This design was run with modified .lib files in place of the original ASAP7 PDK's. Gate delays, capacitances and power were changed (see the excerpt below), so these are not the results of the original ASAP7. The PDK's .lef, .gds and wire RC files are unchanged.

[config.mk]
export PLATFORM = asap7
export DESIGN_NAME = seven_seg_scan_ctrl_flat
export DESIGN_NICKNAME = d
export VERILOG_FILES = /design/src/rtl/seven_seg_scan_ctrl_if.sv /design/src/rtl/seven_seg_scan_ctrl.sv /design/src/flat_wrapper.sv
export SDC_FILE = /design/constraint.sdc
export NUM_CORES = 1
export LEC_CHECK = 0
export BUFFER_PORTS_ARGS = -buffer_cell BUFx2_ASAP7_75t_R
export CAP_MARGIN = 20
export CORE_ASPECT_RATIO = 1.1
export CORE_MARGIN = 1
export CORE_UTILIZATION = 50
export CORNER = TC
export DETAILED_ROUTE_END_ITERATION = 10
export PLACE_DENSITY = 0.82
export SYNTH_ARGS = -nofsm -noshare
export SYNTH_HDL_FRONTEND = slang
export SYNTH_SLANG_ARGS = --single-unit
export TC_NLDM_LIB_FILES = /design/modified/asap7sc7p5t_AO_RVT_TT_nldm_211120.lib /design/modified/asap7sc7p5t_INVBUF_RVT_TT_nldm_220122.lib /design/modified/asap7sc7p5t_OA_RVT_TT_nldm_211120.lib /design/modified/asap7sc7p5t_SIMPLE_RVT_TT_nldm_211120.lib /design/modified/asap7sc7p5t_SEQ_RVT_TT_nldm_220123.lib
[constraint.sdc]
# times in ps, capacitances in fF
create_clock -name clk -period 501 [get_ports clk]
set_input_delay 50.1 -clock clk [delete_from_list [all_inputs] [get_ports clk]]
set_output_delay 50.1 -clock clk [all_outputs]
set_load 2 [all_outputs]
[src/rtl/seven_seg_scan_ctrl_if.sv]
// Load handshake carrying a full display word from the value producer
// into the scan controller.
interface seven_seg_scan_ctrl_if #(
    parameter int NUM_DIGITS = 4
);
    logic                    load_valid;
    logic                    load_ready;
    logic [4*NUM_DIGITS-1:0] load_data;

    modport master (output load_valid, output load_data, input load_ready);
    modport slave  (input load_valid, input load_data, output load_ready);
endinterface

[src/rtl/seven_seg_scan_ctrl.sv]
// Time-multiplexed scan controller for a multi-digit 7-segment display
// sharing one external 4-bit-to-7-segment decoder.
module seven_seg_scan_ctrl #(
    parameter int NUM_DIGITS   = 4,
    parameter int REFRESH_DIV  = 1000,
    parameter int BLANK_CYCLES = 16
) (
    input  logic                    clk,
    input  logic                    rst,
    input  logic                    enable,
    input  logic                    lz_suppress,
    seven_seg_scan_ctrl_if.slave    load,
    output logic [3:0]              dec_code,
    input  logic [6:0]              dec_seg,
    output logic [6:0]              seg_out,
    output logic [NUM_DIGITS-1:0]   an,
    output logic                    frame_done
);
    localparam int IW = $clog2(NUM_DIGITS);
    localparam int CW = $clog2(REFRESH_DIV);
    localparam logic [CW-1:0] SHOW_END = CW'(REFRESH_DIV - BLANK_CYCLES - 1);
    localparam logic [CW-1:0] SLOT_END = CW'(REFRESH_DIV - 1);
    localparam logic [IW-1:0] IDX_LAST = IW'(NUM_DIGITS - 1);

    typedef enum logic [1:0] {IDLE, SHOW, BLANK} state_t;

    state_t                  state, state_nxt;
    logic [CW-1:0]           cnt, cnt_nxt;
    logic [IW-1:0]           idx, idx_nxt;
    logic [4*NUM_DIGITS-1:0] disp, shadow;
    logic                    pending;
    logic                    boundary;
    logic                    suppressed;
    logic                    lit;
    logic                    accept;

    assign load.load_ready = !pending;
    assign accept          = load.load_valid && !pending;
    assign dec_code        = disp[4*idx +: 4];
    assign frame_done      = boundary;

    always_comb begin
        state_nxt = state;
        cnt_nxt   = cnt;
        idx_nxt   = idx;
        boundary  = 1'b0;
        if (!enable) begin
            state_nxt = IDLE;
            cnt_nxt   = '0;
            idx_nxt   = '0;
        end else begin
            case (state)
                IDLE: begin
                    cnt_nxt   = '0;
                    idx_nxt   = '0;
                    state_nxt = SHOW;
                end
                SHOW: begin
                    cnt_nxt = cnt + 1'b1;
                    if (cnt == SHOW_END) state_nxt = BLANK;
                end
                BLANK: begin
                    if (cnt == SLOT_END) begin
                        cnt_nxt   = '0;
                        state_nxt = SHOW;
                        if (idx == IDX_LAST) begin
                            idx_nxt  = '0;
                            boundary = 1'b1;
                        end else begin
                            idx_nxt = idx + 1'b1;
                        end
                    end else begin
                        cnt_nxt = cnt + 1'b1;
                    end
                end
                default: state_nxt = IDLE;
            endcase
        end
    end

    // A digit is blanked when it and every more-significant digit are zero.
    always_comb begin
        suppressed = 1'b0;
        if (lz_suppress && idx != '0) begin
            suppressed = 1'b1;
            for (int unsigned i = 0; i < NUM_DIGITS; i++) begin
                if (i >= 32'(idx) && disp[4*i +: 4] != 4'h0) suppressed = 1'b0;
            end
        end
    end

    // Gating with enable darkens the display on the same edge that drops to IDLE.
    assign lit = (state == SHOW) && enable && !suppressed;

    always_ff @(posedge clk or posedge rst) begin
        if (rst) begin
            state   <= IDLE;
            cnt     <= '0;
            idx     <= '0;
            disp    <= '0;
            shadow  <= '0;
            pending <= 1'b0;
            seg_out <= '0;
            an      <= '0;
        end else begin
            state <= state_nxt;
            cnt   <= cnt_nxt;
            idx   <= idx_nxt;
            if (accept) begin
                shadow  <= load.load_data;
                pending <= 1'b1;
            end else if (boundary && pending) begin
                disp    <= shadow;
                pending <= 1'b0;
            end
            seg_out <= lit ? dec_seg : '0;
            an      <= lit ? (NUM_DIGITS'(1) << idx) : '0;
        end
    end
endmodule

[src/flat_wrapper.sv]
// flat-port wrapper written by rule: the top's interface ports become plain ports
module seven_seg_scan_ctrl_flat 
#(
    parameter int NUM_DIGITS   = 4,
    parameter int REFRESH_DIV  = 1000,
    parameter int BLANK_CYCLES = 16
)
  (clk, rst, enable, lz_suppress, dec_code, dec_seg, seg_out, an, frame_done, load_load_valid, load_load_data, load_load_ready);
  seven_seg_scan_ctrl_if #(.NUM_DIGITS(NUM_DIGITS)) load_i ();
  input  logic clk;
  input  logic rst;
  input  logic enable;
  input  logic lz_suppress;
  output logic [3:0] dec_code;
  input  logic [6:0] dec_seg;
  output logic [6:0] seg_out;
  output logic [NUM_DIGITS-1:0] an;
  output logic frame_done;
  input wire logic [$bits(load_i.load_valid)-1:0] load_load_valid;
  input wire logic [$bits(load_i.load_data)-1:0] load_load_data;
  output wire logic [$bits(load_i.load_ready)-1:0] load_load_ready;
  assign load_i.load_valid = load_load_valid;
  assign load_i.load_data = load_load_data;
  assign load_load_ready = load_i.load_ready;
  seven_seg_scan_ctrl #(.NUM_DIGITS(NUM_DIGITS), .REFRESH_DIV(REFRESH_DIV), .BLANK_CYCLES(BLANK_CYCLES)) u_core (.clk(clk), .rst(rst), .enable(enable), .lz_suppress(lz_suppress), .load(load_i), .dec_code(dec_code), .dec_seg(dec_seg), .seg_out(seg_out), .an(an), .frame_done(frame_done));
endmodule
[asap7_excerpts/config.mk]
# From asap7/config.mk (excerpt)
# The design's config.mk overrides what is set with ?=.
export DONT_USE_CELLS          = *x1p*_ASAP7* *xp*_ASAP7*
export DONT_USE_CELLS          += SDF* ICG*
export IO_PLACER_H             ?= M4
export IO_PLACER_V             ?= M5
export PLACE_DENSITY ?= 0.60
export MIN_ROUTING_LAYER       ?= M2
export MIN_CLK_ROUTING_LAYER   ?= M4
export MAX_ROUTING_LAYER       ?= M7
[asap7_excerpts/tech.lef]
# From asap7/lef/asap7_tech_1x_201209.lef (excerpt)
LAYER M1
  TYPE ROUTING ;
  DIRECTION VERTICAL ;
  PITCH 0.036 ;
  WIDTH 0.018 ;
END M1
LAYER M2
  TYPE ROUTING ;
  DIRECTION HORIZONTAL ;
  WIDTH 0.018 ;
  PITCH 0.045 0.036 ;
END M2
LAYER M3
  TYPE ROUTING ;
  DIRECTION VERTICAL ;
  PITCH 0.036 ;
  WIDTH 0.018 ;
END M3
LAYER M4
  TYPE ROUTING ;
  DIRECTION HORIZONTAL ;
  PITCH 0.048 ;
  WIDTH 0.024 ;
END M4
LAYER M5
  TYPE ROUTING ;
  DIRECTION VERTICAL ;
  PITCH 0.048 ;
  WIDTH 0.024 ;
END M5
LAYER M6
  TYPE ROUTING ;
  DIRECTION HORIZONTAL ;
  PITCH 0.064 ;
  WIDTH 0.032 ;
END M6
LAYER M7
  TYPE ROUTING ;
  DIRECTION VERTICAL ;
  PITCH 0.064 ;
  WIDTH 0.032 ;
  TYPE ROUTING ;
  DIRECTION VERTICAL ;
END M7
# From asap7/lef/asap7sc7p5t_28_R_1x_220121a.lef (excerpt)
SITE asap7sc7p5t
  CLASS CORE ;
  SIZE 0.054 BY 0.270 ;
END asap7sc7p5t
[asap7_excerpts/setRC.tcl]
# From asap7/setRC.tcl (excerpt)
# kohm/um and fF/um, for estimates until the routed wires are extracted.
set_layer_rc -layer M2 -resistance 4.62311E-02 -capacitance 1.84542E-01
set_layer_rc -layer M3 -resistance 3.63251E-02 -capacitance 1.53955E-01
set_layer_rc -layer M4 -resistance 2.03083E-02 -capacitance 1.89434E-01
set_layer_rc -layer M5 -resistance 1.93005E-02 -capacitance 1.71593E-01
set_layer_rc -layer M6 -resistance 1.18619E-02 -capacitance 1.76146E-01
set_layer_rc -layer M7 -resistance 1.25311E-02 -capacitance 1.47030E-01
set_wire_rc -signal -resistance 3.23151E-02 -capacitance 1.73323E-01
set_wire_rc -clock -resistance 5.13971E-02 -capacitance 1.44549E-01
[asap7_excerpts/modified/cells.lib]
/* modified .lib (not the original values) */
/* Excerpt of the modified library that the flow read. It holds, for a selection of cell families,
   the type with the most total area after synthesis (run 1). It also covers part of the worst setup
   path after synthesis (run 1). Some of that path's arcs have their delay table, with only the
   index points near the path's slews and loads. The other tables are samples, cut to their first
   index points. All files have the units and conditions of the first. Other cells, attributes and
   tables are omitted. */
/* /design/modified/asap7sc7p5t_AO_RVT_TT_nldm_211120.lib (modified) */
library (asap7sc7p5t_AO_RVT_TT_nldm_211120) {
  delay_model : table_lookup;
  capacitive_load_unit (1,ff);
  leakage_power_unit : "1pW";
  time_unit : "1ps";
  voltage_unit : "1V";
  nom_voltage : 0.7;
  lu_table_template (delay_template_7x7_x1) {
    variable_1 : input_net_transition;
    variable_2 : total_output_net_capacitance;
  }
  cell (AO21x1_ASAP7_75t_R) {
    area : 0.08748;
    leakage_power () {
      value : 148.026;
    }
    pin (Y) {
      direction : output;
      function : "(A1 * A2) + (B)";
      max_capacitance : 46.08;
      timing () {
        related_pin : "A1";
        timing_sense : positive_unate;
        timing_type : combinational;
        cell_rise (delay_template_7x7_x1) {
          index_1 ("5, 10");
          index_2 ("0.72, 1.44");
          values ( \
            "15.6505, 18.7223", \
            "16.6904, 19.7607" \
          );
        }
      }
    }
    pin (A1) {
      direction : input;
      capacitance : 0.494862;
      rise_capacitance : 0.494862;
      fall_capacitance : 0.487256;
    }
    pin (A2) {
      direction : input;
      capacitance : 0.507318;
      rise_capacitance : 0.507318;
      fall_capacitance : 0.506953;
    }
    pin (B) {
      direction : input;
      capacitance : 0.507956;
      rise_capacitance : 0.502414;
      fall_capacitance : 0.507956;
    }
  }
}
/* /design/modified/asap7sc7p5t_INVBUF_RVT_TT_nldm_220122.lib (modified) */
library (asap7sc7p5t_INVBUF_RVT_TT_nldm_211120) {
  lu_table_template (delay_template_7x7_x1) {
    variable_1 : input_net_transition;
    variable_2 : total_output_net_capacitance;
  }
  power_lut_template (power_template_7x7_x1) {
    variable_1 : input_transition_time;
    variable_2 : total_output_net_capacitance;
  }
  cell (BUFx2_ASAP7_75t_R) {
    area : 0.0729;
    leakage_power () {
      value : 133.697;
    }
    pin (Y) {
      direction : output;
      function : "A";
      max_capacitance : 92.16;
      internal_power () {
        related_pin : "A";
        rise_power (power_template_7x7_x1) {
          index_1 ("5, 10, 20");
          index_2 ("1.44, 2.88, 5.76");
          values ( \
            "0.158152, 0.165715, 0.172544", \
            "0.154835, 0.16177, 0.169504", \
            "0.147931, 0.152358, 0.157324" \
          );
        }
      }
    }
    pin (A) {
      direction : input;
      capacitance : 0.491537;
      rise_capacitance : 0.491537;
      fall_capacitance : 0.491492;
    }
  }
  cell (BUFx3_ASAP7_75t_R) {
    area : 0.08748;
    pin (Y) {
      direction : output;
      function : "A";
      max_capacitance : 92.16;
      timing () {
        related_pin : "A";
        timing_sense : positive_unate;
        timing_type : combinational;
        cell_rise (delay_template_7x7_x1) {
          index_1 ("10, 20, 40");
          index_2 ("2.88, 5.76, 11.52");
          values ( \
            "20.0882, 24.4335, 32.5548", \
            "23.4537, 27.7698, 35.804", \
            "28.9111, 33.2994, 41.4348" \
          );
        }
      }
    }
    pin (A) {
      direction : input;
      capacitance : 0.579223;
      rise_capacitance : 0.579223;
      fall_capacitance : 0.579201;
    }
  }
  cell (INVx1_ASAP7_75t_R) {
    area : 0.04374;
    leakage_power () {
      value : 59.8558;
    }
    pin (Y) {
      direction : output;
      function : "!A";
      max_capacitance : 46.08;
      timing () {
        related_pin : "A";
        timing_sense : negative_unate;
        timing_type : combinational;
        cell_rise (delay_template_7x7_x1) {
          index_1 ("5, 10, 20");
          index_2 ("0.72, 1.44, 2.88");
          values ( \
            "7.25251, 10.3333, 16.3543", \
            "9.13433, 12.1967, 18.1785", \
            "12.1729, 16.032, 22.2228" \
          );
        }
      }
    }
    pin (A) {
      direction : input;
      capacitance : 0.539337;
      rise_capacitance : 0.539337;
      fall_capacitance : 0.539093;
    }
  }
}
/* /design/modified/asap7sc7p5t_OA_RVT_TT_nldm_211120.lib (modified) */
library (asap7sc7p5t_OA_RVT_TT_nldm_211120) {
  lu_table_template (delay_template_7x7_x1) {
    variable_1 : input_net_transition;
    variable_2 : total_output_net_capacitance;
  }
  power_lut_template (power_template_7x7_x1) {
    variable_1 : input_transition_time;
    variable_2 : total_output_net_capacitance;
  }
  cell (OA21x2_ASAP7_75t_R) {
    area : 0.10206;
    leakage_power () {
      value : 167.153;
    }
    pin (Y) {
      direction : output;
      function : "(A1 * B) + (A2 * B)";
      max_capacitance : 92.16;
      timing () {
        related_pin : "A2";
        timing_sense : positive_unate;
        timing_type : combinational;
        cell_rise (delay_template_7x7_x1) {
          index_1 ("10, 20");
          index_2 ("1.44, 2.88, 5.76");
          values ( \
            "16.4692, 19.2245, 23.9945", \
            "18.8111, 21.5917, 26.357" \
          );
        }
      }
      internal_power () {
        related_pin : "B";
        when : "(!A1 * A2)";
        rise_power (power_template_7x7_x1) {
          index_1 ("5, 10");
          index_2 ("1.44, 2.88, 5.76");
          values ( \
            "0.217973, 0.228506, 0.239193", \
            "0.213326, 0.223542, 0.234502" \
          );
        }
      }
    }
    pin (A1) {
      direction : input;
      capacitance : 0.388279;
      rise_capacitance : 0.383001;
      fall_capacitance : 0.388279;
    }
    pin (A2) {
      direction : input;
      capacitance : 0.409424;
      rise_capacitance : 0.408747;
      fall_capacitance : 0.409424;
    }
    pin (B) {
      direction : input;
      capacitance : 0.400858;
      rise_capacitance : 0.400858;
      fall_capacitance : 0.395578;
    }
  }
}
/* /design/modified/asap7sc7p5t_SIMPLE_RVT_TT_nldm_211120.lib (modified) */
library (asap7sc7p5t_SIMPLE_RVT_TT_nldm_211120) {
  lu_table_template (delay_template_7x7_x1) {
    variable_1 : input_net_transition;
    variable_2 : total_output_net_capacitance;
  }
  cell (AND2x2_ASAP7_75t_R) {
    area : 0.08748;
    leakage_power () {
      value : 112.34;
    }
    pin (Y) {
      direction : output;
      function : "(A * B)";
      max_capacitance : 92.16;
      timing () {
        related_pin : "A";
        timing_sense : positive_unate;
        timing_type : combinational;
        cell_rise (delay_template_7x7_x1) {
          index_1 ("5, 10, 20");
          index_2 ("1.44, 2.88, 5.76");
          values ( \
            "22.5648, 26.7258, 33.955", \
            "23.9714, 28.1198, 35.3769", \
            "26.6522, 30.7934, 38.032" \
          );
        }
      }
    }
    pin (A) {
      direction : input;
      capacitance : 0.357661;
      rise_capacitance : 0.357661;
      fall_capacitance : 0.347876;
    }
    pin (B) {
      direction : input;
      capacitance : 0.389478;
      rise_capacitance : 0.389258;
      fall_capacitance : 0.389478;
    }
  }
  cell (NAND2x1_ASAP7_75t_R) {
    area : 0.08748;
    leakage_power () {
      value : 71.1637;
    }
    pin (Y) {
      direction : output;
      function : "(!A) + (!B)";
      max_capacitance : 46.08;
    }
    pin (A) {
      direction : input;
      capacitance : 0.81195;
      rise_capacitance : 0.81195;
      fall_capacitance : 0.782256;
    }
    pin (B) {
      direction : input;
      capacitance : 0.812071;
      rise_capacitance : 0.810851;
      fall_capacitance : 0.812071;
    }
  }
  cell (NAND2x2_ASAP7_75t_R) {
    area : 0.1458;
    pin (Y) {
      direction : output;
      function : "(!A) + (!B)";
      max_capacitance : 92.16;
      timing () {
        related_pin : "B";
        timing_sense : negative_unate;
        timing_type : combinational;
        cell_fall (delay_template_7x7_x1) {
          index_1 ("5, 10, 20");
          index_2 ("1.44, 2.88");
          values ( \
            "7.49358, 9.87643", \
            "9.27377, 11.7255", \
            "11.6107, 14.8676" \
          );
        }
      }
    }
    pin (A) {
      direction : input;
      capacitance : 1.57608;
      rise_capacitance : 1.57608;
      fall_capacitance : 1.51498;
    }
    pin (B) {
      direction : input;
      capacitance : 1.67241;
      rise_capacitance : 1.67127;
      fall_capacitance : 1.67241;
    }
  }
  cell (NOR2x1_ASAP7_75t_R) {
    area : 0.08748;
    leakage_power () {
      value : 73.0359;
    }
    pin (Y) {
      direction : output;
      function : "(!A * !B)";
      max_capacitance : 46.08;
    }
    pin (A) {
      direction : input;
      capacitance : 0.670911;
      rise_capacitance : 0.645708;
      fall_capacitance : 0.670911;
    }
    pin (B) {
      direction : input;
      capacitance : 0.681511;
      rise_capacitance : 0.681511;
      fall_capacitance : 0.679856;
    }
  }
  cell (NOR3x1_ASAP7_75t_R) {
    area : 0.16038;
    pin (Y) {
      direction : output;
      function : "(!A * !B * !C)";
      max_capacitance : 46.08;
      timing () {
        related_pin : "C";
        timing_sense : negative_unate;
        timing_type : combinational;
        cell_rise (delay_template_7x7_x1) {
          index_1 ("5, 10, 20, 40");
          index_2 ("2.88, 5.76, 11.52");
          values ( \
            "15.0681, 23.3473, 39.8905", \
            "16.156, 24.4521, 41.0126", \
            "17.9321, 26.2527, 42.8157", \
            "20.8415, 29.3475, 45.8936" \
          );
        }
      }
    }
    pin (A) {
      direction : input;
      capacitance : 0.881613;
      rise_capacitance : 0.881613;
      fall_capacitance : 0.879549;
    }
    pin (B) {
      direction : input;
      capacitance : 0.856401;
      rise_capacitance : 0.82207;
      fall_capacitance : 0.856401;
    }
    pin (C) {
      direction : input;
      capacitance : 0.827584;
      rise_capacitance : 0.789629;
      fall_capacitance : 0.827584;
    }
  }
  cell (OR4x1_ASAP7_75t_R) {
    area : 0.10206;
    leakage_power () {
      value : 84.3856;
    }
    pin (Y) {
      direction : output;
      function : "(A) + (B) + (C) + (D)";
      max_capacitance : 46.08;
    }
    pin (A) {
      direction : input;
      capacitance : 0.482902;
      rise_capacitance : 0.482902;
      fall_capacitance : 0.479923;
    }
    pin (B) {
      direction : input;
      capacitance : 0.447003;
      rise_capacitance : 0.43827;
      fall_capacitance : 0.447003;
    }
    pin (C) {
      direction : input;
      capacitance : 0.443699;
      rise_capacitance : 0.434993;
      fall_capacitance : 0.443699;
    }
    pin (D) {
      direction : input;
      capacitance : 0.459458;
      rise_capacitance : 0.449382;
      fall_capacitance : 0.459458;
    }
  }
  cell (OR5x1_ASAP7_75t_R) {
    area : 0.11664;
    pin (Y) {
      direction : output;
      function : "(A) + (B) + (C) + (D) + (E)";
      max_capacitance : 46.08;
      timing () {
        related_pin : "D";
        timing_sense : positive_unate;
        timing_type : combinational;
        cell_fall (delay_template_7x7_x1) {
          index_1 ("10, 20, 40");
          index_2 ("0.72, 1.44, 2.88");
          values ( \
            "38.952, 42.8142, 48.98", \
            "40.6698, 44.5167, 50.7038", \
            "43.6867, 47.5448, 53.7137" \
          );
        }
      }
    }
    pin (A) {
      direction : input;
      capacitance : 0.418495;
      rise_capacitance : 0.418495;
      fall_capacitance : 0.417391;
    }
    pin (B) {
      direction : input;
      capacitance : 0.38043;
      rise_capacitance : 0.371106;
      fall_capacitance : 0.38043;
    }
    pin (C) {
      direction : input;
      capacitance : 0.379085;
      rise_capacitance : 0.369494;
      fall_capacitance : 0.379085;
    }
    pin (D) {
      direction : input;
      capacitance : 0.379595;
      rise_capacitance : 0.370203;
      fall_capacitance : 0.379595;
    }
    pin (E) {
      direction : input;
      capacitance : 0.409815;
      rise_capacitance : 0.399742;
      fall_capacitance : 0.409815;
    }
  }
  cell (TIEHIx1_ASAP7_75t_R) {
    area : 0.04374;
    leakage_power () {
      value : 0.920675;
    }
    pin (H) {
      direction : output;
      function : "1";
    }
  }
  cell (XNOR2x2_ASAP7_75t_R) {
    area : 0.16038;
    leakage_power () {
      value : 160.845;
    }
    pin (Y) {
      direction : output;
      function : "(A * B) + (!A * !B)";
      max_capacitance : 92.16;
      timing () {
        related_pin : "A";
        timing_sense : positive_unate;
        timing_type : combinational;
        when : "B";
        cell_rise (delay_template_7x7_x1) {
          index_1 ("5, 10, 20");
          index_2 ("1.44, 2.88");
          values ( \
            "23.4613, 27.4207", \
            "24.6983, 28.6572", \
            "27.1069, 31.0527" \
          );
        }
      }
    }
    pin (A) {
      direction : input;
      capacitance : 0.807304;
      rise_capacitance : 0.803766;
      fall_capacitance : 0.807304;
    }
    pin (B) {
      direction : input;
      capacitance : 0.780489;
      rise_capacitance : 0.780489;
      fall_capacitance : 0.693689;
    }
  }
}
/* /design/modified/asap7sc7p5t_SEQ_RVT_TT_nldm_220123.lib (modified) */
library (asap7sc7p5t_SEQ_RVT_TT_nldm_220123) {
  lu_table_template (delay_template_7x7) {
    variable_1 : input_net_transition;
    variable_2 : total_output_net_capacitance;
  }
  power_lut_template (passive_power_template_7x1) {
    variable_1 : input_transition_time;
  }
  cell (DFFASRHQNx1_ASAP7_75t_R) {
    area : 0.37908;
    leakage_power () {
      value : 323.182;
    }
    pin (QN) {
      direction : output;
      function : "IQN";
      max_capacitance : 46.08;
      timing () {
        related_pin : "CLK";
        timing_sense : non_unate;
        timing_type : rising_edge;
        cell_rise (delay_template_7x7) {
          index_1 ("5, 10");
          index_2 ("0.72, 1.44");
          values ( \
            "35.3873, 38.9661", \
            "36.5774, 40.155" \
          );
        }
      }
    }
    pin (CLK) {
      direction : input;
      capacitance : 0.324029;
      rise_capacitance : 0.324029;
      fall_capacitance : 0.322767;
      internal_power () {
        when : "(!D * !RESETN * !SETN * !QN)";
        rise_power (passive_power_template_7x1) {
          index_1 ("5, 10");
          values ( \
            "0.312406, 0.309006" \
          );
        }
      }
    }
    pin (D) {
      direction : input;
      capacitance : 0.393175;
      rise_capacitance : 0.393175;
      fall_capacitance : 0.391128;
    }
    pin (RESETN) {
      direction : input;
      capacitance : 0.517853;
      rise_capacitance : 0.517853;
      fall_capacitance : 0.516127;
    }
    pin (SETN) {
      direction : input;
      capacitance : 0.755615;
      rise_capacitance : 0.754068;
      fall_capacitance : 0.755615;
    }
    ff (IQN,IQNN) {
      clear : "!SETN";
      clocked_on : "CLK";
      next_state : "!D";
      preset : "!RESETN";
    }
  }
}
Results with the modified .lib:
## Word level (Yosys, flattened, before mapping)

Index checks and enable logic that the tools add are counted.

- Flip-flop bits (word level): 58
- Input bits: 28
- Output and inout port bits: 17

- Add/subtract/negate cells: 2
- Order comparisons: 3
- Eq/ne operators: 9
- Shifts and indexed selects: 2
- Multiplexer cells: 24
- Bitwise logic cells: 1
- Reductions and logical operators: 20

Operators with widths:

| operator | number |
|---|---|
| $pmux W10 S3 | 1 |
| $eq A10 B10 Y1 const B | 2 |
| $mux W10 | 2 |
| $reduce_bool A4 Y1 | 4 |
| $shiftx A16 B5 Y4 | 1 |
| $mux W2 | 6 |
| $mux W1 | 11 |
| $add A10 B1 Y10 const B | 1 |
| $logic_and A1 B1 Y1 | 8 |
| $mux W7 | 1 |
| $ne A3 B2 Y1 const B | 2 |
| $pmux W2 S3 | 1 |
| $reduce_and A2 Y1 | 3 |
| $eq A2 B2 Y1 const B | 2 |
| $ge A1 B2 Y1 const A | 2 |
| $mux W4 | 1 |
| $ne A4 B1 Y1 const B | 1 |
| $pmux W2 S2 | 1 |
| $reduce_bool A2 Y1 | 2 |
| $shl A1 B2 Y4 const A | 1 |
| $ne A3 B1 Y1 const B | 1 |
| $add A2 B1 Y2 const B | 1 |
| $eq A2 B1 Y1 const B | 1 |
| $ge A2 B2 Y1 const A | 1 |
| other kinds (3) | 4 |

## Longest topological paths before layout

Gate-level depths: netlist (run 1).

- Depth in word-level cells: 10
- Gate-level depth with buffers: 8

## Worst setup path before layout (run 1)

No wires, ideal clock.

- Path type: input port to flip-flop
- From: input port enable
- To: register u_core.disp[0]
- Library setup time: 12.6 ps
- Data arrival time: 219.0 ps
- Required time: 488.4 ps
- Setup slack: 269.5 ps
- Cell stages on the path: 8
- Buffers on the path: 4
- Path through: BUFx6f -> NAND2x2 -> OR5x1 -> BUFx6f -> NOR3x1 -> BUFx3 -> OA21x2 -> BUFx6f

- Longest elaborated chain between the ends: 3

RTL lines:

| item | line | source |
|---|---|---|
| from (decl) | flat_wrapper.sv:12 | `input logic enable;` |
| $mux W1 | seven_seg_scan_ctrl.sv:47 | `if (!enable) begin` |
| $logic_and A1 B1 Y1 | seven_seg_scan_ctrl.sv:112 | `end else if (boundary && pending) begin` |
| $reduce_and A2 Y1 (no line) | - |  |
| to (signal assigned) | seven_seg_scan_ctrl.sv:113 | `disp <= shadow;` |
| to (decl) | seven_seg_scan_ctrl.sv:30 | `logic [4*NUM_DIGITS-1:0] disp, shadow;` |

No other way between the ends.
A chain may end at the register's enable or synchronous reset.

## Worst setup path in the final report (run 1)

- From: register u_core.idx[0]
- To: output port dec_code[2]

- Longest elaborated chain between the ends: 1

RTL lines:

| item | line | source |
|---|---|---|
| from (decl) | seven_seg_scan_ctrl.sv:29 | `logic [IW-1:0] idx, idx_nxt;` |
| from (signal assigned) | seven_seg_scan_ctrl.sv:108 | `idx <= idx_nxt;` |
| $shiftx A16 B5 Y4 | seven_seg_scan_ctrl.sv:39 | `assign dec_code = disp[4*idx +: 4];` |
| to (decl) | flat_wrapper.sv:14 | `output logic [3:0] dec_code;` |

No other way between the ends.

## The excerpt's cells in the synthesized netlist (run 1)

Instances and area:

| cell type | number | area of all instances (µm²) |
|---|---|---|
| DFFASRHQNx1 | 58 | 21.987 |
| OA21x2 | 34 | 3.470 |
| BUFx2 | 46 | 3.353 |
| INVx1 | 54 | 2.362 |
| NAND2x1 | 24 | 2.100 |
| OR4x1 | 18 | 1.837 |
| AO21x1 | 14 | 1.225 |
| AND2x2 | 12 | 1.050 |
| NOR2x1 | 9 | 0.787 |
| NOR3x1 | 3 | 0.481 |
| XNOR2x2 | 3 | 0.481 |
| OR5x1 | 3 | 0.350 |
| BUFx3 | 2 | 0.175 |
| NAND2x2 | 1 | 0.146 |
| TIEHIx1 | 1 | 0.044 |
| types not in the excerpt (16) | 58 | 7.392 |
| all cells | 340 | 47.239 |

## Worst setup path after synthesis (run 1), arc by arc

No wires, ideal clock.

- Path type: input port to flip-flop
- Arrival at the input port: 50.1 ps

Arcs:

| cell type | pins | transitions | input slew (ps) | output load (fF) | arc delay (ps) |
|---|---|---|---|---|---|
| BUFx6f | A->Y | rise->rise | 0.0 | 5.27 | 15.4 |
| NAND2x2 | B->Y | rise->fall | 12.4 | 2.21 | 11.3 |
| OR5x1 | D->Y | fall->fall | 15.9 | 1.11 | 42.0 |
| BUFx6f | A->Y | fall->fall | 16.3 | 4.69 | 22.0 |
| NOR3x1 | C->Y | fall->rise | 10.4 | 3.44 | 17.8 |
| BUFx3 | A->Y | rise->rise | 27.9 | 4.69 | 28.3 |
| OA21x2 | A2->Y | rise->rise | 18.9 | 1.11 | 17.9 |
| BUFx6f | A->Y | rise->rise | 8.1 | 0.39 | 14.1 |

- Data arrival time: 219.0 ps
- Required time: 488.4 ps
- Setup slack: 269.5 ps

Results with the modified .lib:
==> results, run 1 <==
- The later pin in the worst-skew pair is clocked with a latency of 59 ps.
- Buffers inserted during clock tree synthesis total 9.
- The type of element launching the critical path is a flip-flop.
- The post-synthesis sequential area ratio is 46.54%.
- The share of the core filled with cells is 55.56%.
- The worst hold path belongs to the class in -> reg.
- In this run the remaining antenna-violating nets after routing total 0.
- The final hold slack is 9.333 ps.
- The setup check on the worst reg-to-reg path leaves a slack of 222 ps.
- The die covers around 140 um2.
- The number of buffers on the longest clock path is 2.
- The headroom to the max-slew limit is 24.05%.
- The core region area is 92.25 um2.
- The share of the clock period used by the worst path is 58.47%.
- The worst reg2reg path depth is 4.
- The pin count of the biggest net entering global routing is 59.
- The achievable frequency is 3414 MHz.
- The CTS tree is built.
- The detailed router put a total of approximately 250 um of wire on M2.
- At the end of routability-driven placement, the weighted congestion stood at 0.5857.
- The critical path is of the reg -> out type.
- The first global-routing pass estimated ~1200 um of wire.
- Registers are responsible for 53.3% of the overall power.
- The commonest cells after synthesis are DFFASRHQNx1, INVx1, BUFx2.
- The height of the die is 12.19 um.
- Along the worst hold path, the cell count comes to 2.
- The root buffer cell is BUFx2.
- Setup repair after global routing left no endpoint under its margin.
- The number of endpoints failing setup at the final stage is 0.
- The ratio of cells with drive above 1 in the final layout is 33.00%.
- The wire-length estimate of the detail-placed layout is roughly 510 um.
- The worst register-to-register path begins at u_core.idx[0].
- Data on the critical path is required at its endpoint by 451 ps.
- The H-tree depth is 3.
- The CTS clock-pin slew for the worst setup and hold paths is 26 ps.
- The global-route usage over all layers is under 10%.
- The proportion of register bits with asynchronous set or reset after synthesis is 100.0%.
- In this run, post-CTS hold repair placed 0 buffers.
- The start point of the critical path is u_core.idx[0].
- The initial utilization of the core area, before any placement, comes to 51.21%.
- The most used flip-flop cell after synthesis is DFFASRHQNx1.
- The area growth from synthesis to layout is 8.488%.
- The sequential cells in the finished layout cover a total of approximately 22 um2.
- The combined area of all synthesized cells is 47.24 um2.
- The area share of the leading cell type in the synthesized netlist is between 40% and 50%.
- The boundary pin count is 45.
- The clock network accounts for between 30% and 40% of the total power.
- For the finished layout, the period the worst path requires is 292.9 ps.
- The number of optimization iterations in the first detailed-route pass is 2.
- The actual transition at the worst max-transition pin is 243.1 ps.
- In this run switching power makes up a little under a quarter of total power.
- The via count of the first global-routing pass is between 2000 and 3000.
- Post-CTS repair changed the size of 0 cells.
- The count of mapped cells out of synthesis is 340.
- The total power after layout is 0.1983 mW.
- The combined area of the multi-input logic cells is 17.42 um2.
- The total of fill cells in the finished design is 491.
- The number of hold violations in the final report was 0.
- The endpoint class of the critical path is a primary output.
- The flop and latch count out of synthesis is 58.
- The number of synthesis warnings is 1.
- The maximum fanout count along the critical path is 25.
- In this run the post-CTS setup repair buffer count came out at 0.
- The count of buffers added on input and output ports is 44.
- The per-cell routed wire length is around 1.5 um.
- After the last flow step, the layout net total stands at 420.
- In the final timing run, aggregate negative setup slack is 0 ps.
- The switching power of the nets is 0.04684 mW.
- The most common cell in the synthesized netlist is DFFASRHQNx1.
- The total M3 wirelength after detailed routing is 327 um.
- The synthesized area divided by synthesized cell count is 0.1389 um2.
- The total overflow left after global routing is 0.
- In the detailed route, the total length drawn on M4 is 86 um.
- The max capacitance violation total is 0.
- In the routed design, unresolved DRC markers number 0.
- The cell area power density is 3870 nW/um2.
- Yosys attributes the largest share of cell area to DFFASRHQNx1, OA21x2, BUFx2.
- The number of DRC markers in iteration 0 is 94.
- The final wirelength is 686 um.
- The share of power burned in combinational logic is under 10%.
- Summed over all cells, the static leakage comes to 37.74 nW.
- Across the VDD grid, the largest voltage drop is 1.147 mV.
- The worst path arrival time is 243 ps.
- The cell taking the most area after synthesis is DFFASRHQNx1.
- The horizontal extent of the die is 11.27 um.
- The count of antenna diodes in the layout is 0.
- The final-report max-slew violation count is 0.
- The per-cell via count in the routed design is 6.057.
- The terminus of the critical flop-to-flop path is u_core.disp[6].
- The flow ran to the end, and the final reports show no timing, DRC or antenna violations.
- Row generation in the floorplan step produced 37 rows.
- In this run the worst setup path terminates at dec_code[2].
- The internal power of the cells totals between 0.15 and 0.2 mW.
- The number of different library cells used by synthesis comes to 31.
- For this design, the sink count on the clock tree is 58.
- Between clock sinks in the finished design, the worst skew comes to approximately 4.5 ps.
- Summing over every cut layer, the via total after detailed routing is approximately 2900.
[layer usage]
| metal | share of wire, % | global-route usage [%] |
|---|---|---|
| M2 | 36 | 14.91 |
| M3 | 48 | 12.72 |
| M4 | 13 | 2.708 |
| M5 | 3.4 | 2.652 |
| M7 | 0 | 0 |
| M6 | 0 | 0 |
[cell families (layout without fill, tap and decap cells)]
group                  after synthesis  after routing  synth area share [%]
AO/OA/AOI/OAI                       75             75                 18.06
XOR/XNOR                             3              3                 1.019
buffers and inverters              115            115                 16.48
flip-flops                          58             58                 46.54
other                                1             58               0.09259
AND/OR/NAND/NOR                     88             88                 17.81
[power groups by stage]
stage          clock [mW]  sequential, mW  combinational (mW)
6_report           0.0788           0.106              0.0137
5_1_grt            0.0854           0.106              0.0149
4_1_cts            0.0803           0.106              0.0137
3_5_place_dp            0           0.109              0.0137
3_3_place_gp            0           0.109              0.0135
2_1_floorplan           0           0.109             0.00931
[registers in the layout, summed over array words and instances (netlist names)]
register	count
u_core.cnt	10
u_core.pending	1
u_core.shadow	16
u_core.idx	2
u_core.seg_out	7
u_core.an	4
u_core.disp	16
u_core.state	2
[worst min path at each step]
stage,from,end
6_report,load_load_data[12],u_core.shadow[12]
4_1_cts,load_load_data[12],u_core.shadow[12]
2_1_floorplan,load_load_valid,u_core.pending
3_3_place_gp,u_core.shadow[13],u_core.shadow[13]
5_1_grt,load_load_data[0],u_core.shadow[0]
3_5_place_dp,u_core.shadow[12],u_core.shadow[12]
[metrics by stage]
stage	cells	setup slack [ps]	instance area, um2
finish	471	208.1	51.25
floorplan	397	269.5	49.73
CTS	471	207.4	51.25
global placement	455	233.5	49.76
global route	471	195.1	51.25
detailed placement	455	228.7	49.76
[area by class of cell]
type | count | area share, %
Clock inverter | 1 | 0.1707
Tie cell | 58 | 4.950
Timing Repair Buffer | 45 | 6.430
Clock buffer | 15 | 2.731
Inverter | 54 | 4.609
Multi-Input combinational cell | 166 | 34.00
Tap cell | 74 | 4.211
Sequential cell | 58 | 42.90
[placed cells by master (no fill, tap or decap), types with 2 or more instances in the layout]
master,instances
DFFASRHQNx1,58
NAND2x1,24
AND5x1,2
OR3x1,5
XNOR2x2,3
BUFx4f,3
OR4x1,18
BUFx2,54
AND3x1,5
OA21x2,34
OA211x2,10
OR5x1,3
TIEHIx1,58
INVx1,54
OAI21x1,7
OA31x2,3
AO21x1,14
NOR3x1,3
OR2x2,4
NOR2x1,9
AND4x1,2
AND2x2,12
[worst max-delay path, cell delays in order (launching register included)]
cell and delay [ps]:
DFFASRHQNx1 83, NAND2x1 34, OA211x2 23, AO21x1 16, BUFx2 23
(Power assumes the default switching activity.)
==> run 2: changes to the inputs <==
==> constraint.sdc (replaced) <==
# times in ps, capacitances in fF
create_clock -name clk -period 280 [get_ports clk]
set_input_delay 28 -clock clk [delete_from_list [all_inputs] [get_ports clk]]
set_output_delay 28 -clock clk [all_outputs]
set_load 2 [all_outputs]
Results with the modified .lib:
==> run 2 against run 1 <==
Compared with the run above:
- worst hold slack worse by 3.9 ps
- count of clock-buffer cells in the layout fell by 3
- non-clock buffer count increased by 33
- global-route usage increased by 0.67 points
- wire length increased by 13%
- largest cell class unchanged
==> results, run 2 (synthesis gave the netlist of run 1 again) <==
- The worst reg2reg path depth is 5.
- Hold timing on the final database bottoms out at a slack of 5.460 ps.
- The terminus of the critical flop-to-flop path is u_core.disp[8].
- The number of placed instances, taps included, is around 460.
- Excluding fillers, the count of instances in the completed layout stands at 503.
- STA classifies the critical path startpoint as a flip-flop.
- The global-route usage over all layers is 7.330%.
- The aggregate global routing overflow is 0.
- Between clock sinks in the finished design, the worst skew comes to 4.455 ps.
- In this run switching power makes up around 26% of total power.
- In the final layout, the registers with the most flip-flops are u_core.disp: 16 flops, u_core.shadow: 16 flops, u_core.cnt: 10 flops.
- With fillers left out, the area of the finished cells amounts to ~53 um2.
- In the layout the commonest cells are BUFx2, DFFASRHQNx1, TIEHIx1.
- The initial utilization of the core area, before any placement, comes to approximately half.
- Along the worst path, the maximum fanout reaches 24.
- The minimum clock period after layout is 258.1 ps.
- The share of the clock period used by the worst path is 92.19%.
- For this design the ratio of total power to cell area is 6459 nW/um2.
- Counting buffers and inverters, the worst setup path is 5 cells deep.
- For this run, the top clock speed supported by timing is just under 4000 MHz.
- The number of hold violations in the final report is 0.
- Of the total power, combinational logic draws between 8 and 9%.
- The share of total power in sequential cells is a little over half.
- The actual transition at the worst max-transition pin is 126.6 ps.
- The detailed router finished its first iteration with 100 violations.
- The area of the die is around 140 um2.
- The number of buffers on the longest clock path is 2.
- The horizontal extent of the die is 11.27 um.
- For this run, the detailed router's first-pass iteration total came to 4.
- Traced cell by cell, the critical path runs through BUFx3, NAND2x1, OA211x2, AO21x1, BUFx2.
- In this run the register-to-register setup slack is 40 ps.
- The portion of total power attributed to the clock network is between 30% and 40%.
- Data arrives at the worst endpoint at 230 ps.
- The run finished with clean final reports.
- At the worst endpoint, the required time is about 250 ps.
- The via count is 2994.
- The worst flop-to-flop path startpoint is u_core.cnt[0].
- After detailed routing, the average wire length per cell comes to 1.541 um.
- The count of antenna diodes in the layout is 0.
- The path with the worst hold slack has its endpoint at u_core.shadow[5].
- The highest cell delay on the worst timing path is between 40 and 50 ps.
- Leaving out fill and tap cells, the most frequent cell in the layout is BUFx2.
- On the critical path the largest part of the delay comes from buffers and inverters.
- The area growth from synthesis to layout is 13.21%.
- The combined area of the multi-input logic cells is between 15 and 20 um2.
- Routability-driven placement finished with a final weighted congestion of around 0.59.
- The height of the die is approximately 12 um.
- The CTS tree is built.
- The total negative slack is 0 ps.
- The worst slack at placement is 47.45 ps.
- The final-report max-slew violation count is 0.
- The first-pass GRT wire length is 1305 um.
- Once routing completed, OpenROAD measured the worst setup slack at roughly 22 ps.
- Once detailed placement completed, the half-perimeter wirelength came to 552.8 um.
- The per-cell via count in the routed design is around 6.0.
- VDD sags by at most 1.553 mV.
- Registers take 21.99 um2.
- The critical path is of the reg -> out type.
- In the routed design, unresolved DRC markers number 0.
- The pin count of the biggest net entering global routing is 59.
- Setup violations remaining at the end of the flow were counted as 0.
- The via count of the first global-routing pass is roughly 2900.
- Measured on the finished design, the core utilization comes to just under 60%.
- During placement, the flow inserted port buffers numbering 44.
- The total power after layout is roughly 0.35 mW.
- For this block, the routed nets add up to roughly 780 um of wire.
- Of the cells placed in the final design, the portion with a size suffix greater than 1 is 38.00%.
- In this run the power spent charging and discharging nets is 0.08809 mW.
- The number of nets in the final layout is 453.
- The clock drives 58 sinks.
- Counting the buffers created by CTS gives 9.
- Measured against its own limit, the worst slew margin works out to 60.43%.
- STA classifies the critical path endpoint as a primary output.
- The H-tree depth is 3.
- The boundary pin count is 45.
- The number of rows in the core area is 37.
- The critical path contains buffers and inverters numbering 2 combined.
- Setup repair after global routing left no endpoint under its margin.
- The analysis attributes to cell leakage a power of 40.43 nW.
- In this run the remaining antenna-violating nets after routing total 0.
- The root buffer cell is BUFx2.
- The max capacitance violation total is 0.
- The later pin in the worst-skew pair is clocked with a latency of 59 ps.
- The placed standard-cell area is 50.29 um2.
- The worst hold path passes through 3 cells.
- Fill cells in the final layout number 471.
- On the critical path, the stage with the largest delay is an instance of DFFASRHQNx1.
- The total internal power is about 0.26 mW.
- The CTS clock-pin slew for the worst setup and hold paths is ~26 ps.
- After floorplanning, the core was sized to cover 92.25 um2.
- The startpoint identified for the worst hold timing path is load_load_data[5].
- The kind of path behind the tightest hold check is in -> reg.
[run 2: final cells by class]
cell class,instances,area share [%]
clock inverters,3,0.4089
clock buffers,12,1.881
flip-flops and latches,58,41.11
tie cells,58,4.744
multi-input cells,166,32.58
well taps,74,4.035
repair buffers,78,10.82
inverters,54,4.417
[run 2: power groups by stage]
| stage | logic (mW) | registers, mW | clock network [mW] |
|---|---|---|---|
| 2_1_floorplan | 0.0166 | 0.195 | 0 |
| 3_3_place_gp | 0.0242 | 0.195 | 0 |
| 3_5_place_dp | 0.0246 | 0.195 | 0 |
| 4_1_cts | 0.0297 | 0.189 | 0.126 |
| 5_1_grt | 0.0330 | 0.189 | 0.134 |
| 6_report | 0.0308 | 0.189 | 0.125 |
[run 2: metal layers]
layer | GRT usage (%) | wire (um)
M4 | 2.708 | 94
M3 | 15.27 | 410
M2 | 15.52 | 253
M6 | 0 | 0
M5 | 2.381 | 17
M7 | 0 | 0
[run 2: what timing repair did]
| item | CTS | global route |
|---|---|---|
| hold endpoints to repair | 24 | 3 |
| hold buffers | 24 | 3 |
| gates resized for setup | 0 | 0 |
| setup buffers | 0 | 0 |
| endpoints found under the setup margin | 0 | 0 |
[run 2: worst register-to-register path: stages, from the launching register on]
cell and delay (ps):
DFFASRHQNx1 54, OR3x1 30, OR4x1 62, BUFx3 43, OR4x1 33, OA21x2 13
[run 2: how the worst max path moves through the flow]
stage	start	slack, ps	end
2_1_floorplan	u_core.idx[0]	51	u_core.disp[5]
3_3_place_gp	u_core.cnt[0]	52	u_core.disp[5]
3_5_place_dp	u_core.cnt[0]	47	u_core.disp[5]
4_1_cts	u_core.idx[0]	21	dec_code[2]
5_1_grt	u_core.idx[0]	12	dec_code[3]
6_report	u_core.idx[0]	22	dec_code[2]
==> run 3: changes to the inputs <==
--- a/config.mk
+++ b/config.mk
@@ -12,6 +12,7 @@
 export CORE_UTILIZATION = 50
 export CORNER = TC
 export DETAILED_ROUTE_END_ITERATION = 10
+export MAX_ROUTING_LAYER = M5
 export PLACE_DENSITY = 0.82
 export SYNTH_ARGS = -nofsm -noshare
 export SYNTH_HDL_FRONTEND = slang
Results with the modified .lib:
==> run 3 against run 2 <==
Compared with the run above:
- sequential share of layout area is 0.31 points lower
- register-to-register slack hardly changed
- critical path depth stayed put
- via count is 1.7% higher
- flip-flop and latch count stayed put
- combinational power is 2% higher
- worst hold slack better by 0.61 ps
- sequential power hardly changed
- design area is 0.76% higher
- non-clock buffer count is 4 higher
- worst setup slack worse by 0.84 ps
- largest power group unchanged
==> results, run 3 (synthesis gave the netlist of run 1 again) <==
- In this run the standard cell core region covers 92.25 um2.
- The pin count of the biggest net entering global routing is 59.
- Dividing total power by cell area gives a power density of 6517 nW/um2.
- The actual transition at the worst max-transition pin is 131.9 ps.
- The headroom to the max-slew limit is 58.80%.
- The total power after layout is 0.3512 mW.
- In this run the worst hold path is classified as in -> reg.
- Input and output buffers added on the ports amount to 44.
- The portion of total power attributed to the clock network is 37.1%.
- OpenSTA, run right after detailed placement, puts the worst setup slack at 48.43 ps.
- The minimum clock period after layout is 259.0 ps.
- The post-layout instance count excluding filler cells is 508.
- The area of the die is between 100 and 150 um2.
- The boundary pin count is 45.
- The max capacitance violation total is 0.
- The number of hold violations in the final report is 0.
- The analysis attributes to net switching a power of 0.08726 mW.
- The source of the worst hold timing path is load_load_data[0].
- The layout has 465 filler cells.
- The worst-case vdd ir drop is 1.677 mV.
- The root buffer cell chosen for the clock tree is BUFx2.
- The CTS clock-pin slew for the worst setup and hold paths is 25 ps.
- The run finished with clean final reports.
- In this run the vertical extent of the chip is roughly 12 um.
- The CTS tree is built.
- The signal on the critical path passes through BUFx3, NAND2x1, OA211x2, AO21x1, BUFx2.
- The H-tree depth is 3.
- The number of optimization iterations in the first detailed-route pass is 4.
- Leaving out fill and tap cells, the most frequent cell in the layout is BUFx2.
- The remaining antenna violation count after routing is 0.
- The per-cell routed wire length is ~1.5 um.
- Detailed placement ended at an HPWL of 547.4 um.
- The clock network latency to the later pin of the worst-skew pair is 59 ps.
- In the final layout, the share of cells above drive strength 1 is 38.71%.
- The highest cell delay on the worst timing path is 43 ps.
- For this run the aggregate overflow at the end of global routing stands at 0.
- From synthesis to final layout, the design area changed by 14.07%.
- The final critical-path setup slack is 21.03 ps.
- The number of rows in the core area is 37.
- The number of DRC markers in iteration 0 is 93.
- In the final layout, the registers with the most flip-flops are u_core.disp: 16 flops, u_core.shadow: 16 flops, u_core.cnt: 10 flops.
- The endpoint class of the critical path is a primary output.
- Internal power comes to around 0.26 mW.
- Tracing the worst setup path back leads to its startpoint at u_core.idx[0].
- The final layout contains routed wiring with a total length of 770 um.
- The worst path arrival time is 231 ps.
- The slowest stage of the critical path is the DFFASRHQNx1 cell.
- The final critical path takes up 92.49% of the cycle.
- The via count is 3044.
- The cell class contributing the biggest share of worst-path delay is buffers and inverters.
- The achievable frequency is 3861 MHz.
- The top cell types in the final layout, fill and taps aside, are BUFx2, DFFASRHQNx1, TIEHIx1.
- The number of antenna diodes in the final layout is 0.
- Setup repair after global routing left no endpoint under its margin.
- Once the clock tree was built, the setup fixing pass inserted 0 buffers.
- Using the TritonRoute via totals, the vias-per-cell ratio works out to 5.992.
- Sequential cells burn 53.9% of the power.
- The critical path contains buffers and inverters numbering 2 combined.
- After detailed placement, the total cell area comes to ~50 um2.
- The maximum fanout count along the critical path is 24.
- The worst setup path is of the reg -> out kind.
- STA puts the critical path data required time at 252 ps.
- For the final database, setup skew stands at 4.346 ps.
- In this run, the combinational gates consume approximately 9.0% of the power.
- The cts-stage hold buffer count is 24.
- The first-pass GRT wire length is between 1000 and 1500 um.
- The via count of the first global-routing pass is approximately 2900.
- Global routing used 9.288% of the available tracks.
- The die is 11.27 um wide.
- The routability-driven placement congestion ratio is 0.6417.
- The number of buffers on the longest clock path is 2.
- The total placed cells including tap cells is 461.
- The total negative slack is 0 ps.
- The number of design rule violations left after detail routing is 0.
- The final-report max-slew violation count was 0.
- The number of endpoints failing setup at the final stage is 0.
- The worst setup path is launched from a flip-flop.
- In this run the static leakage power is 40.79 nW.
- At the end of the flow, the number of nets in the layout was ~460.
- For this configuration, the core starts out at a cell density of 51.21%.
- The final instance area is 53.89 um2.
- The worst flop-to-flop path startpoint is u_core.cnt[0].
- The number of cells upsized or downsized after cts is 0.
- The number of buffers created by CTS is 9.
- The number of clock sinks seen by CTS is 58.
- The switching share of power is 24.85%.
## run 3: cell count changes in the layout (fill, tap and decap cells not counted), sizes merged
cell / delta
BUF: +6
INV: -1
## run 3: layer usage
layer  part of all wire, %  wire length [um]  vias up  GRT usage [%]
M1                       -                 -     1192              -
M2                      35               266     1643          14.71
M3                      51               394      182          14.65
M4                      11                87       27          3.154
M5                     2.9                22        0          2.411
M6                       0                 0        0              -
M7                       0                 0        -              -
## run 3: worst min-delay path: stages
cell	delay (ps)
BUFx2	15
BUFx2	17
OA21x2	16
## run 3: cell type report
class                   count  area (um2)  area share [%]
flip-flops and latches     58       21.99           40.80
repair buffers             82       6.080           11.28
inverters                  54       2.362           4.383
clock inverters             2      0.1458          0.2706
well taps                  74       2.158           4.004
tie cells                  58       2.537           4.708
multi-input cells         166       17.42           32.33
clock buffers              14       1.196           2.219
## run 3: through the flow
| stage | hold slack [ps] | utilization [%] |
|---|---|---|
| CTS | 3.047 | 57.86 |
| finish | 6.070 | 58.42 |
| floorplan | 33.92 | - |
| global placement | 50.94 | 54.51 |
| global route | 0.1020 | 58.42 |
| detailed placement | 50.55 | 54.51 |
## run 3: final timing paths
| path | cells past startpoint | endpoint | slack, ps |
|---|---|---|---|
| worst min register to register | 2 | u_core.shadow[3] | 50 |
| max in group asynchronous | 3 | u_core.shadow[15] | 224 |
| min in group asynchronous | 3 | u_core.seg_out[4] | 23 |
| worst min-delay path | 3 | u_core.shadow[0] | 6 |
| worst max register to register | 5 | u_core.disp[4] | 40 |
| worst max-delay path | 5 | dec_code[3] | 21 |
## run 3: power groups by stage
stage	registers (mW)	clock network (mW)	logic, mW
after floorplan	0.195	0	0.0166
after global placement	0.195	0	0.0242
after detailed placement	0.195	0	0.0245
after CTS	0.189	0.133	0.0296
after global routing	0.189	0.141	0.0337
final	0.189	0.130	0.0315
